**src/rtl/microcode_sequencer.sv**
```systemverilog
// Writable-microcode control sequencer: three fixed fetch steps, then up to USTEPS
// execute steps read from a runtime-loadable table. Emits one registered control word per clock.
module microcode_sequencer #(
    parameter int CTRL_W = 16,
    parameter int IREG_W = 8,
    parameter int OPC_W  = 4,
    parameter int USTEPS = 8,
    parameter logic [CTRL_W-1:0] F0_CTRL = '0,
    parameter logic [CTRL_W-1:0] F1_CTRL = '0,
    parameter logic [CTRL_W-1:0] F2_CTRL = '0
) (
    input  logic                               clk,
    input  logic                               rst,
    input  logic                               en,
    input  logic                               zf,
    input  logic                               cf,
    input  logic [IREG_W-1:0]                  ireg,
    input  logic                               resume,
    input  logic                               uc_we,
    input  logic [OPC_W+$clog2(USTEPS)-1:0]    uc_addr,
    input  logic [CTRL_W+3:0]                  uc_wdata,
    output logic [CTRL_W-1:0]                  ctrl,
    output logic                               halted,
    output logic                               uc_err,
    output logic [$clog2(USTEPS)+1:0]          step
);
    localparam int UW       = $clog2(USTEPS);
    localparam int AW       = OPC_W + UW;
    localparam int EW       = CTRL_W + 4;
    localparam int UC_DEPTH = 1 << AW;
    localparam logic [UW-1:0] LAST_STEP = UW'(USTEPS - 1);
    // Entries are stored with END inverted so that an all-zero (unprogrammed) RAM reads as END-only NOPs.
    localparam logic [EW-1:0] END_MASK = {1'b1, {(EW-1){1'b0}}};

    typedef enum logic [2:0] {ST_F0, ST_F1, ST_F2, ST_EX, ST_HALT} state_t;

    state_t            state_reg, state_next;
    logic [UW-1:0]     ustep_reg, ustep_next;
    logic [CTRL_W-1:0] ctrl_reg, ctrl_next;
    logic              halted_reg, halted_next;
    logic              err_reg, err_next;

    logic [EW-1:0]     uc_mem [0:UC_DEPTH-1];
    logic [OPC_W-1:0]  opcode;
    logic [EW-1:0]     entry;
    logic              e_end, e_hlt, e_cz, e_cc, gated;
    logic              unused_ireg;

    assign opcode      = ireg[IREG_W-1 -: OPC_W];
    assign unused_ireg = ^ireg;

    // Microcode table is not reset; a write reaching the entry being executed takes effect next cycle.
    always_ff @(posedge clk) begin
        if (uc_we) begin
            uc_mem[uc_addr] <= uc_wdata ^ END_MASK;
        end
    end

    assign entry = uc_mem[{opcode, ustep_reg}] ^ END_MASK;
    assign e_end = entry[EW-1];
    assign e_hlt = entry[EW-2];
    assign e_cz  = entry[EW-3];
    assign e_cc  = entry[EW-4];
    assign gated = (e_cz & ~zf) | (e_cc & ~cf);

    always_ff @(posedge clk or negedge rst) begin
        if (!rst) begin
            state_reg  <= ST_F0;
            ustep_reg  <= '0;
            ctrl_reg   <= '0;
            halted_reg <= 1'b0;
            err_reg    <= 1'b0;
        end else begin
            state_reg  <= state_next;
            ustep_reg  <= ustep_next;
            ctrl_reg   <= ctrl_next;
            halted_reg <= halted_next;
            err_reg    <= err_next;
        end
    end

    always_comb begin
        state_next  = state_reg;
        ustep_next  = ustep_reg;
        ctrl_next   = '0;
        err_next    = err_reg;
        // halted tracks the word being issued, so it aligns with ctrl rather than with the state.
        halted_next = (state_reg == ST_HALT);
        case (state_reg)
            ST_F0: if (en) begin
                ctrl_next  = F0_CTRL;
                state_next = ST_F1;
            end
            ST_F1: if (en) begin
                ctrl_next  = F1_CTRL;
                state_next = ST_F2;
            end
            ST_F2: if (en) begin
                ctrl_next  = F2_CTRL;
                state_next = ST_EX;
                ustep_next = '0;
            end
            ST_EX: if (en) begin
                ctrl_next = gated ? '0 : entry[CTRL_W-1:0];
                if (e_hlt) begin
                    state_next = ST_HALT;
                    ustep_next = '0;
                end else if (e_end) begin
                    state_next = ST_F0;
                    ustep_next = '0;
                end else if (ustep_reg == LAST_STEP) begin
                    err_next   = 1'b1;
                    state_next = ST_F0;
                    ustep_next = '0;
                end else begin
                    ustep_next = ustep_reg + UW'(1);
                end
            end
            ST_HALT: if (en && resume) begin
                state_next = ST_F0;
                ustep_next = '0;
            end
            default: begin
                state_next = ST_F0;
                ustep_next = '0;
            end
        endcase
    end

    // Debug encoding: {phase, ustep}; HALT shows phase 0 with an all-ones step (F0 always has step 0).
    always_comb begin
        step = {2'b00, ustep_reg};
        case (state_reg)
            ST_F0:   step = {2'b00, {UW{1'b0}}};
            ST_F1:   step = {2'b01, {UW{1'b0}}};
            ST_F2:   step = {2'b10, {UW{1'b0}}};
            ST_EX:   step = {2'b11, ustep_reg};
            ST_HALT: step = {2'b00, {UW{1'b1}}};
            default: step = '0;
        endcase
    end

    assign ctrl   = ctrl_reg;
    assign halted = halted_reg;
    assign uc_err = err_reg;
endmodule

```
**config.mk**
```make
export PLATFORM = ihp-sg13g2
export DESIGN_NAME = microcode_sequencer
export DESIGN_NICKNAME = d
export VERILOG_FILES = /design/src/rtl/microcode_sequencer.sv
export SDC_FILE = /design/constraint.sdc
export NUM_CORES = 2
export LEC_CHECK = 0
export BUFFER_PORTS_ARGS = -buffer_cell sg13g2_buf_2
export CAP_MARGIN = 20
export CORE_MARGIN = 25
export CORE_UTILIZATION = 43
export CTS_CLUSTER_DIAMETER = 30
export DETAILED_ROUTE_END_ITERATION = 7
export GPL_TIMING_DRIVEN = 0
export PLACE_DENSITY = 0.67
export SLEW_MARGIN = 20
export SYNTH_ARGS = -nofsm -noshare
export SYNTH_HDL_FRONTEND = slang
export SYNTH_SLANG_ARGS = --single-unit
export TNS_END_PERCENT = 100
```
**constraint.sdc**
```tcl
create_clock -name clk -period 1.9 [get_ports clk]
set_clock_uncertainty 0.05 [all_clocks]
set_input_delay 0.19 -clock clk [delete_from_list [all_inputs] [get_ports clk]]
set_output_delay 0.19 -clock clk [all_outputs]
set_load 0.005 [all_outputs]
```
**ihp-sg13g2_excerpts/config.mk**
```make
# From ihp-sg13g2/config.mk (excerpt)
# The design's config.mk overrides what is set with ?=.
export DONT_USE_CELLS += \
sg13g2_lgcp_1 \
sg13g2_sighold \
sg13g2_slgcp_1 \
sg13g2_dfrbp_2
export IO_PLACER_V ?= Metal2
export IO_PLACER_H ?= Metal3
export CORE_MARGIN ?= 17.5
export PLACE_DENSITY ?= 0.65
export MIN_ROUTING_LAYER    ?= Metal2
export MAX_ROUTING_LAYER    ?= Metal5
```
**ihp-sg13g2_excerpts/tech.lef**
```lef
# From ihp-sg13g2/lef/sg13g2_tech.lef (excerpt)
LAYER Metal2
  TYPE ROUTING ;
  DIRECTION VERTICAL ;
  PITCH 0.48 ;
  WIDTH 0.20 ;
END Metal2
LAYER Metal3
  TYPE ROUTING ;
  DIRECTION HORIZONTAL ;
  PITCH 0.42 ;
  WIDTH 0.20 ;
END Metal3
LAYER Metal4
  TYPE ROUTING ;
  DIRECTION VERTICAL ;
  PITCH 0.48 ;
  WIDTH 0.20 ;
END Metal4
LAYER Metal5
  TYPE ROUTING ;
  DIRECTION HORIZONTAL ;
  PITCH 0.42 ;
  WIDTH 0.20 ;
END Metal5
# From ihp-sg13g2/lef/sg13g2_stdcell.lef (excerpt)
SITE CoreSite
  CLASS CORE ;
  SIZE 0.48 BY 3.78 ;
END CoreSite
```
**ihp-sg13g2_excerpts/setRC.tcl**
```tcl
# From ihp-sg13g2/setRC.tcl (excerpt)
# kohm/um and pF/um, for estimates until the routed wires are extracted.
set_layer_rc -layer Metal2 -resistance 2.53519E-03 -capacitance 1.69121E-04
set_layer_rc -layer Metal3 -resistance 1.54329E-03 -capacitance 1.82832E-04
set_layer_rc -layer Metal4 -resistance 6.31424E-04 -capacitance 1.66454E-04
set_layer_rc -layer Metal5 -resistance 6.84051E-04 -capacitance 8.57431E-05
set_wire_rc -signal -resistance 2.07259E-03 -capacitance 1.73072E-04
set_wire_rc -clock -resistance 2.48603E-03 -capacitance 1.44812E-04
```
**ihp-sg13g2_excerpts/cells.lib**
```liberty
/* An excerpt, not the whole library; the values are those that the flow read. Cells: for some kinds
   of gate, the type with the most instances after synthesis. Some cells of the worst setup path
   after synthesis are included. Delay tables are given for some arcs of that path, cut to the rows
   and columns near its slews and loads. Where several tables fit an arc's edges, the slowest sets
   its delay; tables that set no delay on this path are left out. The other tables are samples, cut
   to their first index points. Other cells, attributes and tables are omitted. */
/* ihp-sg13g2/lib/sg13g2_stdcell_typ_1p20V_25C.lib */
library (sg13g2_stdcell_typ_1p20V_25C) {
  delay_model : table_lookup;
  capacitive_load_unit (1,pf);
  leakage_power_unit : "1pW";
  time_unit : "1ns";
  voltage_unit : "1V";
  nom_temperature : 25;
  nom_voltage : 1.2;
  operating_conditions (sg13g2_stdcell_typ_1p20V_25C) {
    process : 1;
    temperature : 25;
    voltage : 1.2;
  }
  lu_table_template (TIMING_DELAY_7x7ds1) {
    variable_1 : input_net_transition;
    variable_2 : total_output_net_capacitance;
  }
  power_lut_template (passive_POWER_7x1ds1) {
    variable_1 : input_transition_time;
  }
  cell (sg13g2_a21o_1) {
    area : 12.7008;
    pin (X) {
      direction : "output";
      function : "((A1*A2)+B1)";
      max_capacitance : 0.3;
      timing () {
        related_pin : "A2";
        timing_sense : positive_unate;
        timing_type : combinational;
        when : "!B1";
        cell_fall (TIMING_DELAY_7x7ds1) {
          index_1 ("0.0186, 0.0966");
          index_2 ("0.001, 0.0234");
          values ( \
            "0.100553, 0.165033", \
            "0.131804, 0.196942" \
          );
        }
      }
    }
    pin (A1) {
      direction : "input";
      capacitance : 0.00271758;
    }
    pin (A2) {
      direction : "input";
      capacitance : 0.00280734;
    }
    pin (B1) {
      direction : "input";
      capacitance : 0.00263163;
    }
  }
  cell (sg13g2_a221oi_1) {
    area : 14.5152;
    pin (Y) {
      direction : "output";
      function : "!((A1*A2)+(B1*B2)+C1)";
      max_capacitance : 0.3;
      timing () {
        related_pin : "A1";
        timing_sense : negative_unate;
        timing_type : combinational;
        when : "(A2 * B1 * !B2 * !C1)";
        cell_rise (TIMING_DELAY_7x7ds1) {
          index_1 ("0.0186, 0.0966, 0.174");
          index_2 ("0.001, 0.0234");
          values ( \
            "0.10679, 0.30735", \
            "0.135137, 0.3378", \
            "0.154811, 0.360753" \
          );
        }
      }
    }
    pin (A1) {
      direction : "input";
      capacitance : 0.00296655;
    }
    pin (A2) {
      direction : "input";
      capacitance : 0.00300247;
    }
    pin (B1) {
      direction : "input";
      capacitance : 0.00292453;
    }
    pin (B2) {
      direction : "input";
      capacitance : 0.00302059;
    }
    pin (C1) {
      direction : "input";
      capacitance : 0.0028559;
    }
  }
  cell (sg13g2_and3_1) {
    area : 12.7008;
    pin (X) {
      direction : "output";
      function : "(A*B*C)";
      max_capacitance : 0.3;
      timing () {
        related_pin : "A";
        timing_sense : positive_unate;
        timing_type : combinational;
        cell_rise (TIMING_DELAY_7x7ds1) {
          index_1 ("0.0186, 0.0966, 0.174");
          index_2 ("0.001, 0.0234");
          values ( \
            "0.0899004, 0.165508", \
            "0.1217, 0.197818", \
            "0.144849, 0.222502" \
          );
        }
      }
    }
    pin (A) {
      direction : "input";
      capacitance : 0.00253572;
    }
    pin (B) {
      direction : "input";
      capacitance : 0.00251441;
    }
    pin (C) {
      direction : "input";
      capacitance : 0.00252248;
    }
  }
  cell (sg13g2_buf_1) {
    area : 7.2576;
    cell_leakage_power : 110.317;
    pin (X) {
      direction : "output";
      function : "A";
      max_capacitance : 0.3;
    }
    pin (A) {
      direction : "input";
      capacitance : 0.00226339;
    }
  }
  cell (sg13g2_buf_16) {
    area : 45.36;
    pin (X) {
      direction : "output";
      function : "A";
      max_capacitance : 4.8;
      timing () {
        related_pin : "A";
        timing_sense : positive_unate;
        timing_type : combinational;
        cell_rise (TIMING_DELAY_7x7ds1) {
          index_1 ("0.0186, 0.0966");
          index_2 ("0.001, 0.3744");
          values ( \
            "0.0559696, 0.129942", \
            "0.09361, 0.168776" \
          );
        }
      }
    }
    pin (A) {
      direction : "input";
      capacitance : 0.0170499;
    }
  }
  cell (sg13g2_dfrbpq_1) {
    area : 48.9888;
    cell_leakage_power : 510.516;
    pin (Q) {
      direction : "output";
      function : "IQ";
      max_capacitance : 0.3;
      timing () {
        related_pin : "CLK";
        timing_sense : non_unate;
        timing_type : rising_edge;
        cell_rise (TIMING_DELAY_7x7ds1) {
          index_1 ("0.0186, 0.0966");
          index_2 ("0.001, 0.0234, 0.039");
          values ( \
            "0.156312, 0.221556, 0.264872", \
            "0.193883, 0.259702, 0.303134" \
          );
        }
      }
    }
    pin (CLK) {
      direction : "input";
      capacitance : 0.00276968;
      internal_power () {
        rise_power (passive_POWER_7x1ds1) {
          index_1 ("0.0186, 0.0966");
          values ( \
            "0.0110468, 0.0106605" \
          );
        }
      }
    }
    pin (D) {
      direction : "input";
      capacitance : 0.00141962;
    }
    pin (RESET_B) {
      direction : "input";
      capacitance : 0.00508666;
    }
    ff (IQ,IQN) {
      clear : "RESET_B'";
      clocked_on : "CLK";
      next_state : "D";
    }
  }
  cell (sg13g2_mux2_1) {
    area : 18.144;
    cell_leakage_power : 246.339;
    pin (X) {
      direction : "output";
      function : "(!S*A0)+(S*A1)";
      max_capacitance : 0.3;
    }
    pin (A0) {
      direction : "input";
      capacitance : 0.00278055;
    }
    pin (A1) {
      direction : "input";
      capacitance : 0.00288461;
    }
    pin (S) {
      direction : "input";
      capacitance : 0.00505031;
    }
  }
  cell (sg13g2_mux4_1) {
    area : 38.1024;
    pin (X) {
      direction : "output";
      function : "(A0*(!S0*!S1))+(A1*(S0*!S1))+(A2*(!S0*S1))+(A3*(S0*S1))";
      max_capacitance : 0.3;
      timing () {
        related_pin : "A3";
        timing_sense : positive_unate;
        timing_type : combinational;
        cell_fall (TIMING_DELAY_7x7ds1) {
          index_1 ("0.0186, 0.0966");
          index_2 ("0.001, 0.0234");
          values ( \
            "0.171646, 0.252591", \
            "0.202228, 0.283032" \
          );
        }
      }
      timing () {
        related_pin : "S0";
        timing_sense : negative_unate;
        timing_type : combinational;
        when : "(A2 * !A3 * S1)";
        cell_fall (TIMING_DELAY_7x7ds1) {
          index_1 ("0.0186, 0.0966");
          index_2 ("0.001, 0.0234");
          values ( \
            "0.194835, 0.275779", \
            "0.234428, 0.315231" \
          );
        }
      }
    }
    pin (A0) {
      direction : "input";
      capacitance : 0.0027824;
    }
    pin (A1) {
      direction : "input";
      capacitance : 0.00275974;
    }
    pin (A2) {
      direction : "input";
      capacitance : 0.00278105;
    }
    pin (A3) {
      direction : "input";
      capacitance : 0.00284281;
    }
    pin (S0) {
      direction : "input";
      capacitance : 0.00824878;
    }
    pin (S1) {
      direction : "input";
      capacitance : 0.00501805;
    }
  }
  cell (sg13g2_nand2_1) {
    area : 7.2576;
    cell_leakage_power : 81.2456;
    pin (Y) {
      direction : "output";
      function : "!(A*B)";
      max_capacitance : 0.3;
    }
    pin (A) {
      direction : "input";
      capacitance : 0.00288593;
    }
    pin (B) {
      direction : "input";
      capacitance : 0.00297812;
    }
  }
  cell (sg13g2_nor2_1) {
    area : 7.2576;
    cell_leakage_power : 82.9235;
    pin (Y) {
      direction : "output";
      function : "!(A+B)";
      max_capacitance : 0.3;
    }
    pin (A) {
      direction : "input";
      capacitance : 0.00304068;
    }
    pin (B) {
      direction : "input";
      capacitance : 0.00291906;
    }
  }
}
```
The excerpt's cells in the synthesized netlist

Cells by type:

| cell type                     | number | area (µm²) |
|---|---|---|
| dfrbpq_1                      | 2584   | 126587.1 |
| mux2_1                        | 2542   | 46122.0 |
| mux4_1                        | 788    | 30024.7 |
| buf_1                         | 402    | 2917.6 |
| nand2_1                       | 116    | 841.9 |
| nor2_1                        | 110    | 798.3 |
| buf_16                        | 16     | 725.8 |
| and3_1                        | 12     | 152.4 |
| a21o_1                        | 6      | 76.2 |
| a221oi_1                      | 3      | 43.5 |
| types not in the excerpt (25) | 767    | 8668.9 |
| all cells                     | 7346   | 216958.4 |

Slew, load and delay along the worst setup path after synthesis

Ideal clock, no wire load.

Path kind: flip-flop to flip-flop
Launch clock arrival: 0.0000 ns

Arc by arc:

| cell type | pins     | edge in and out | input transition (ns) | load (pF) | cell delay (ns) |
|---|---|---|---|---|---|
| dfrbpq_1  | CLK -> Q | rise -> rise    | 0.0000                | 0.0173    | 0.1948 |
| buf_16    | A -> X   | rise -> rise    | 0.0798                | 0.0434    | 0.0940 |
| buf_16    | A -> X   | rise -> rise    | 0.0274                | 0.1110    | 0.0821 |
| buf_16    | A -> X   | rise -> rise    | 0.0416                | 0.1035    | 0.0874 |
| mux4_1    | S0 -> X  | rise -> fall    | 0.0402                | 0.0028    | 0.2123 |
| mux4_1    | A3 -> X  | fall -> fall    | 0.0379                | 0.0028    | 0.1857 |
| mux4_1    | A3 -> X  | fall -> fall    | 0.0379                | 0.0028    | 0.1856 |
| a21o_1    | A2 -> X  | fall -> fall    | 0.0378                | 0.0030    | 0.1140 |
| a221oi_1  | A1 -> Y  | fall -> rise    | 0.0295                | 0.0087    | 0.1799 |
| buf_8     | A -> X   | rise -> rise    | 0.1774                | 0.0323    | 0.1319 |
| buf_16    | A -> X   | rise -> rise    | 0.0366                | 0.0254    | 0.0695 |
| and3_1    | A -> X   | rise -> rise    | 0.0212                | 0.0014    | 0.0923 |

Data arrival time: 1.6296 ns
Required time: 1.7323 ns
Setup slack: 0.1026 ns

==> results.toml <==
[run_status]
status = "finished, violations left"
violations = "max-fanout violations, negative setup slack"

[critical_path]
start_kind = "primary input"
critPathMaxFanout = 8
critPathKind = "primary input to flip-flop"
crit_required_ns = 2.23
end_kind = "flip-flop"
cp.arrival_ns = 3.33

[drt]
drt_first_iter_violations = 7421
drt_pass1_iterations = 7
vias = 81075
ant_nets = 0
vias_per_cell = 6.59
wire_per_inst_um = 56.8
routed_wl_um = 699000
drc = 0

[placement]
hpwlAfterDp_um = 547000
gp_congestion = 0.598
place_area_um2 = 241000
io_buffers = 29
preCtsSetupSlack_ns = -4.68

[clocking]
clk_pin_slew_ns = 0.02
cts_sinks = 2584
clockRootBuffer = "buf_16"
h-tree-depth = 7
clock_path_buffers = 4
cts_tree = "done"
clock_latency_ns = 0.52
cts_buffers = 840

[pwr]
fin_total_pwr_mw = 201
power_switching_mw = 36.5
powerDensity_nw_per_um2 = 679
p_seq_share_pct = 40.5
clock_power_share_pct = 50.2
switching_share_pct = 18.2
intPower_mw = 164
combinationalPowerShare_pct = 9.3
vdd_ir_drop_max_mv = 18.7
p_leak_nw = 15800

[floorplan]
tapCellCount = 0
rows = 187
die_w_um = 760
boundaryPins = 65
die_h_um = 760
start_util_pct = 43.3
core_area_um2 = 501000
die-area_um2 = 578000

[logic_synthesis]
yosysWarnings = 1
yosysSeqAreaShare_pct = 58.3
synth_area_per_cell_um2 = 29.5
synth_seq_cells = 2584
synth_cell_types = 35
synth_area_um2 = 217000
synth_ff_type = "dfrbpq_1"
synth_cells = 7346

[timing]
layout_worst_path_cycle_share_pct = 158
slew_violations = 0
fanout_violations = 8
min_period_ns = 3.00
worst_slack_ns = -1.10
final.setup.tns_ns = -38.44
fmax_mhz = 333
worst_pin_slew_ns = 0.834
hold_violations = 0
setup_violations = 377
rsz0062_at_grt = "true"
maxSlewHeadroom_pct = 66.7

[flow_run]
cap_viol_max_count = 0

[grt]
grt_pass1_wl_um = 905000
grt_max_degree = 17
grt_usage_pct = 15.0
grt_pass1_vias = 81132
antenna_found_initial = 25
grt-ovfl-total = 0

[cells_and_area]
drive_above_1_share_pct = 16.5
largest_reg_flops = 2560
fin_area_um2 = 296000
num-nets-final = 11762
utilization_pct = 59.0
synthToLayoutAreaGrowth_pct = 36.5

[worst_hold_path]
hold_path.class = "primary input to flip-flop"
-- power by group through the flow --
stage	logic [mW]	registers, mW	clock network, mW
global placement	15.1	81.6	0
global route	19.2	81.6	103
detailed placement	16.4	81.8	0
floorplan	11.3	81.1	0
finish	18.7	81.4	101
CTS	17.9	81.3	100
-- critical path: stages --
cell and delay [ns]:
buf_4 0.17, buf_8 0.15, buf_4 0.22, buf_8 0.17, buf_4 0.21, buf_8 0.17, buf_4 0.25, buf_2 0.29
buf_2 0.43, mux4_1 0.36, a22oi_1 0.33, nand3_1 0.15, and3_2 0.17
-- final cells by class --
type | instances | area, um2
Tie cell | 2560 | 18600
Timing Repair Buffer | 976 | 12500
Inverter | 13 | 74.4
Clock buffer | 1014 | 43600
Clock inverter | 406 | 2710
Sequential cell | 2584 | 127000
Buffer | 881 | 11000
Antenna cell | 8 | 43.5
Multi-Input combinational cell | 3864 | 80900
Fill cell | 22577 | 205000
-- worst paths after layout --
check                      slack [ns]  cells past startpoint                     start                       end
setup / recovery                -1.10                     13                   ireg[4]        ctrl[13]$_DFF_PN0_
hold / removal                   0.17                      3              uc_wdata[11]  uc_mem[13][11]$_DFFE_PP_
setup reg to reg                -0.84                     16  ustep_reg[0]$_DFFE_PN0P_        ctrl[12]$_DFF_PN0_
hold reg to reg                  0.24                      2        uc_err$_DFFE_PN0P_        uc_err$_DFFE_PN0P_
max in group asynchronous        1.01                      3                       rst         ctrl[0]$_DFF_PN0_
min in group asynchronous        0.30                      2                       rst         ctrl[8]$_DFF_PN0_
-- cells by family (layout without fill, tap and decap cells) --
family	count (synthesis)	in the layout	synth area share, %
simple gates	400	400	1.55
other cells	1	2568	0.00335
buf+inv	897	3290	4.37
compound gates	132	132	0.615
mux	3330	3330	35.1
flops	2584	2584	58.3
xor+xnor	2	2	0.0134
-- Yosys cell counts, types with 28 or more instances --
cell type / number / area, um2
buf_2: 308 / 2790
dfrbpq_1: 2584 / 127000
buf_8: 75 / 1770
mux2_1: 2542 / 46100
buf_1: 402 / 2920
a22oi_1: 55 / 597
buf_4: 83 / 1200
nand3_1: 29 / 263
nor2_1: 110 / 798
mux4_1: 788 / 30000
and2_1: 28 / 254
nand2_1: 116 / 842
o21ai_1: 60 / 544
-- cell usage in the layout, fill, tap and decap left out, types with 17 or more instances in the layout --
master	n
nand3_1	29
o21ai_1	60
nand2b_1	25
nand2_1	116
inv_2	184
buf_16	1069
nor2b_1	22
tiehi	2560
and2_1	25
buf_4	94
buf_1	1053
inv_1	204
inv_4	31
dlygate4sd3_1	26
buf_8	242
nor3_1	17
mux4_1	788
dfrbpq_1	2581
a22oi_1	55
buf_2	387
mux2_1	2541
nor2_1	109
-- layer usage --
| layer | global-route usage [%] | vias to the layer above | routed length, um |
|---|---|---|---|
| Metal2 | 32.7 | 40191 | 319000 |
| Metal1 | - | 37073 | - |
| Metal4 | 2.15 | 273 | 49300 |
| Metal3 | 25.5 | 3538 | 324000 |
| Metal5 | 0.469 | - | 7010 |
-- through the flow --
step / instances / hold WS (ns)
floorplan: 9905 / 0.212
global placement: 9934 / 0.223
detailed placement: 10666 / 0.227
CTS: 12237 / 0.000789
global route: 12300 / 0.00454
finish: 12306 / 0.168
-- timing repair --
| action | 4_1_cts | 5_1_grt |
|---|---|---|
| resized for setup | 653 | 72 |
| pin swaps | 29 | 31 |
| setup endpoints to repair | 26 | 108 |
| hold buffers | 24 | 2 |
| hold endpoints to repair | 115 | 2 |
| setup buffers | 128 | 63 |
Note: power is estimated with default switching activity, not from simulation.
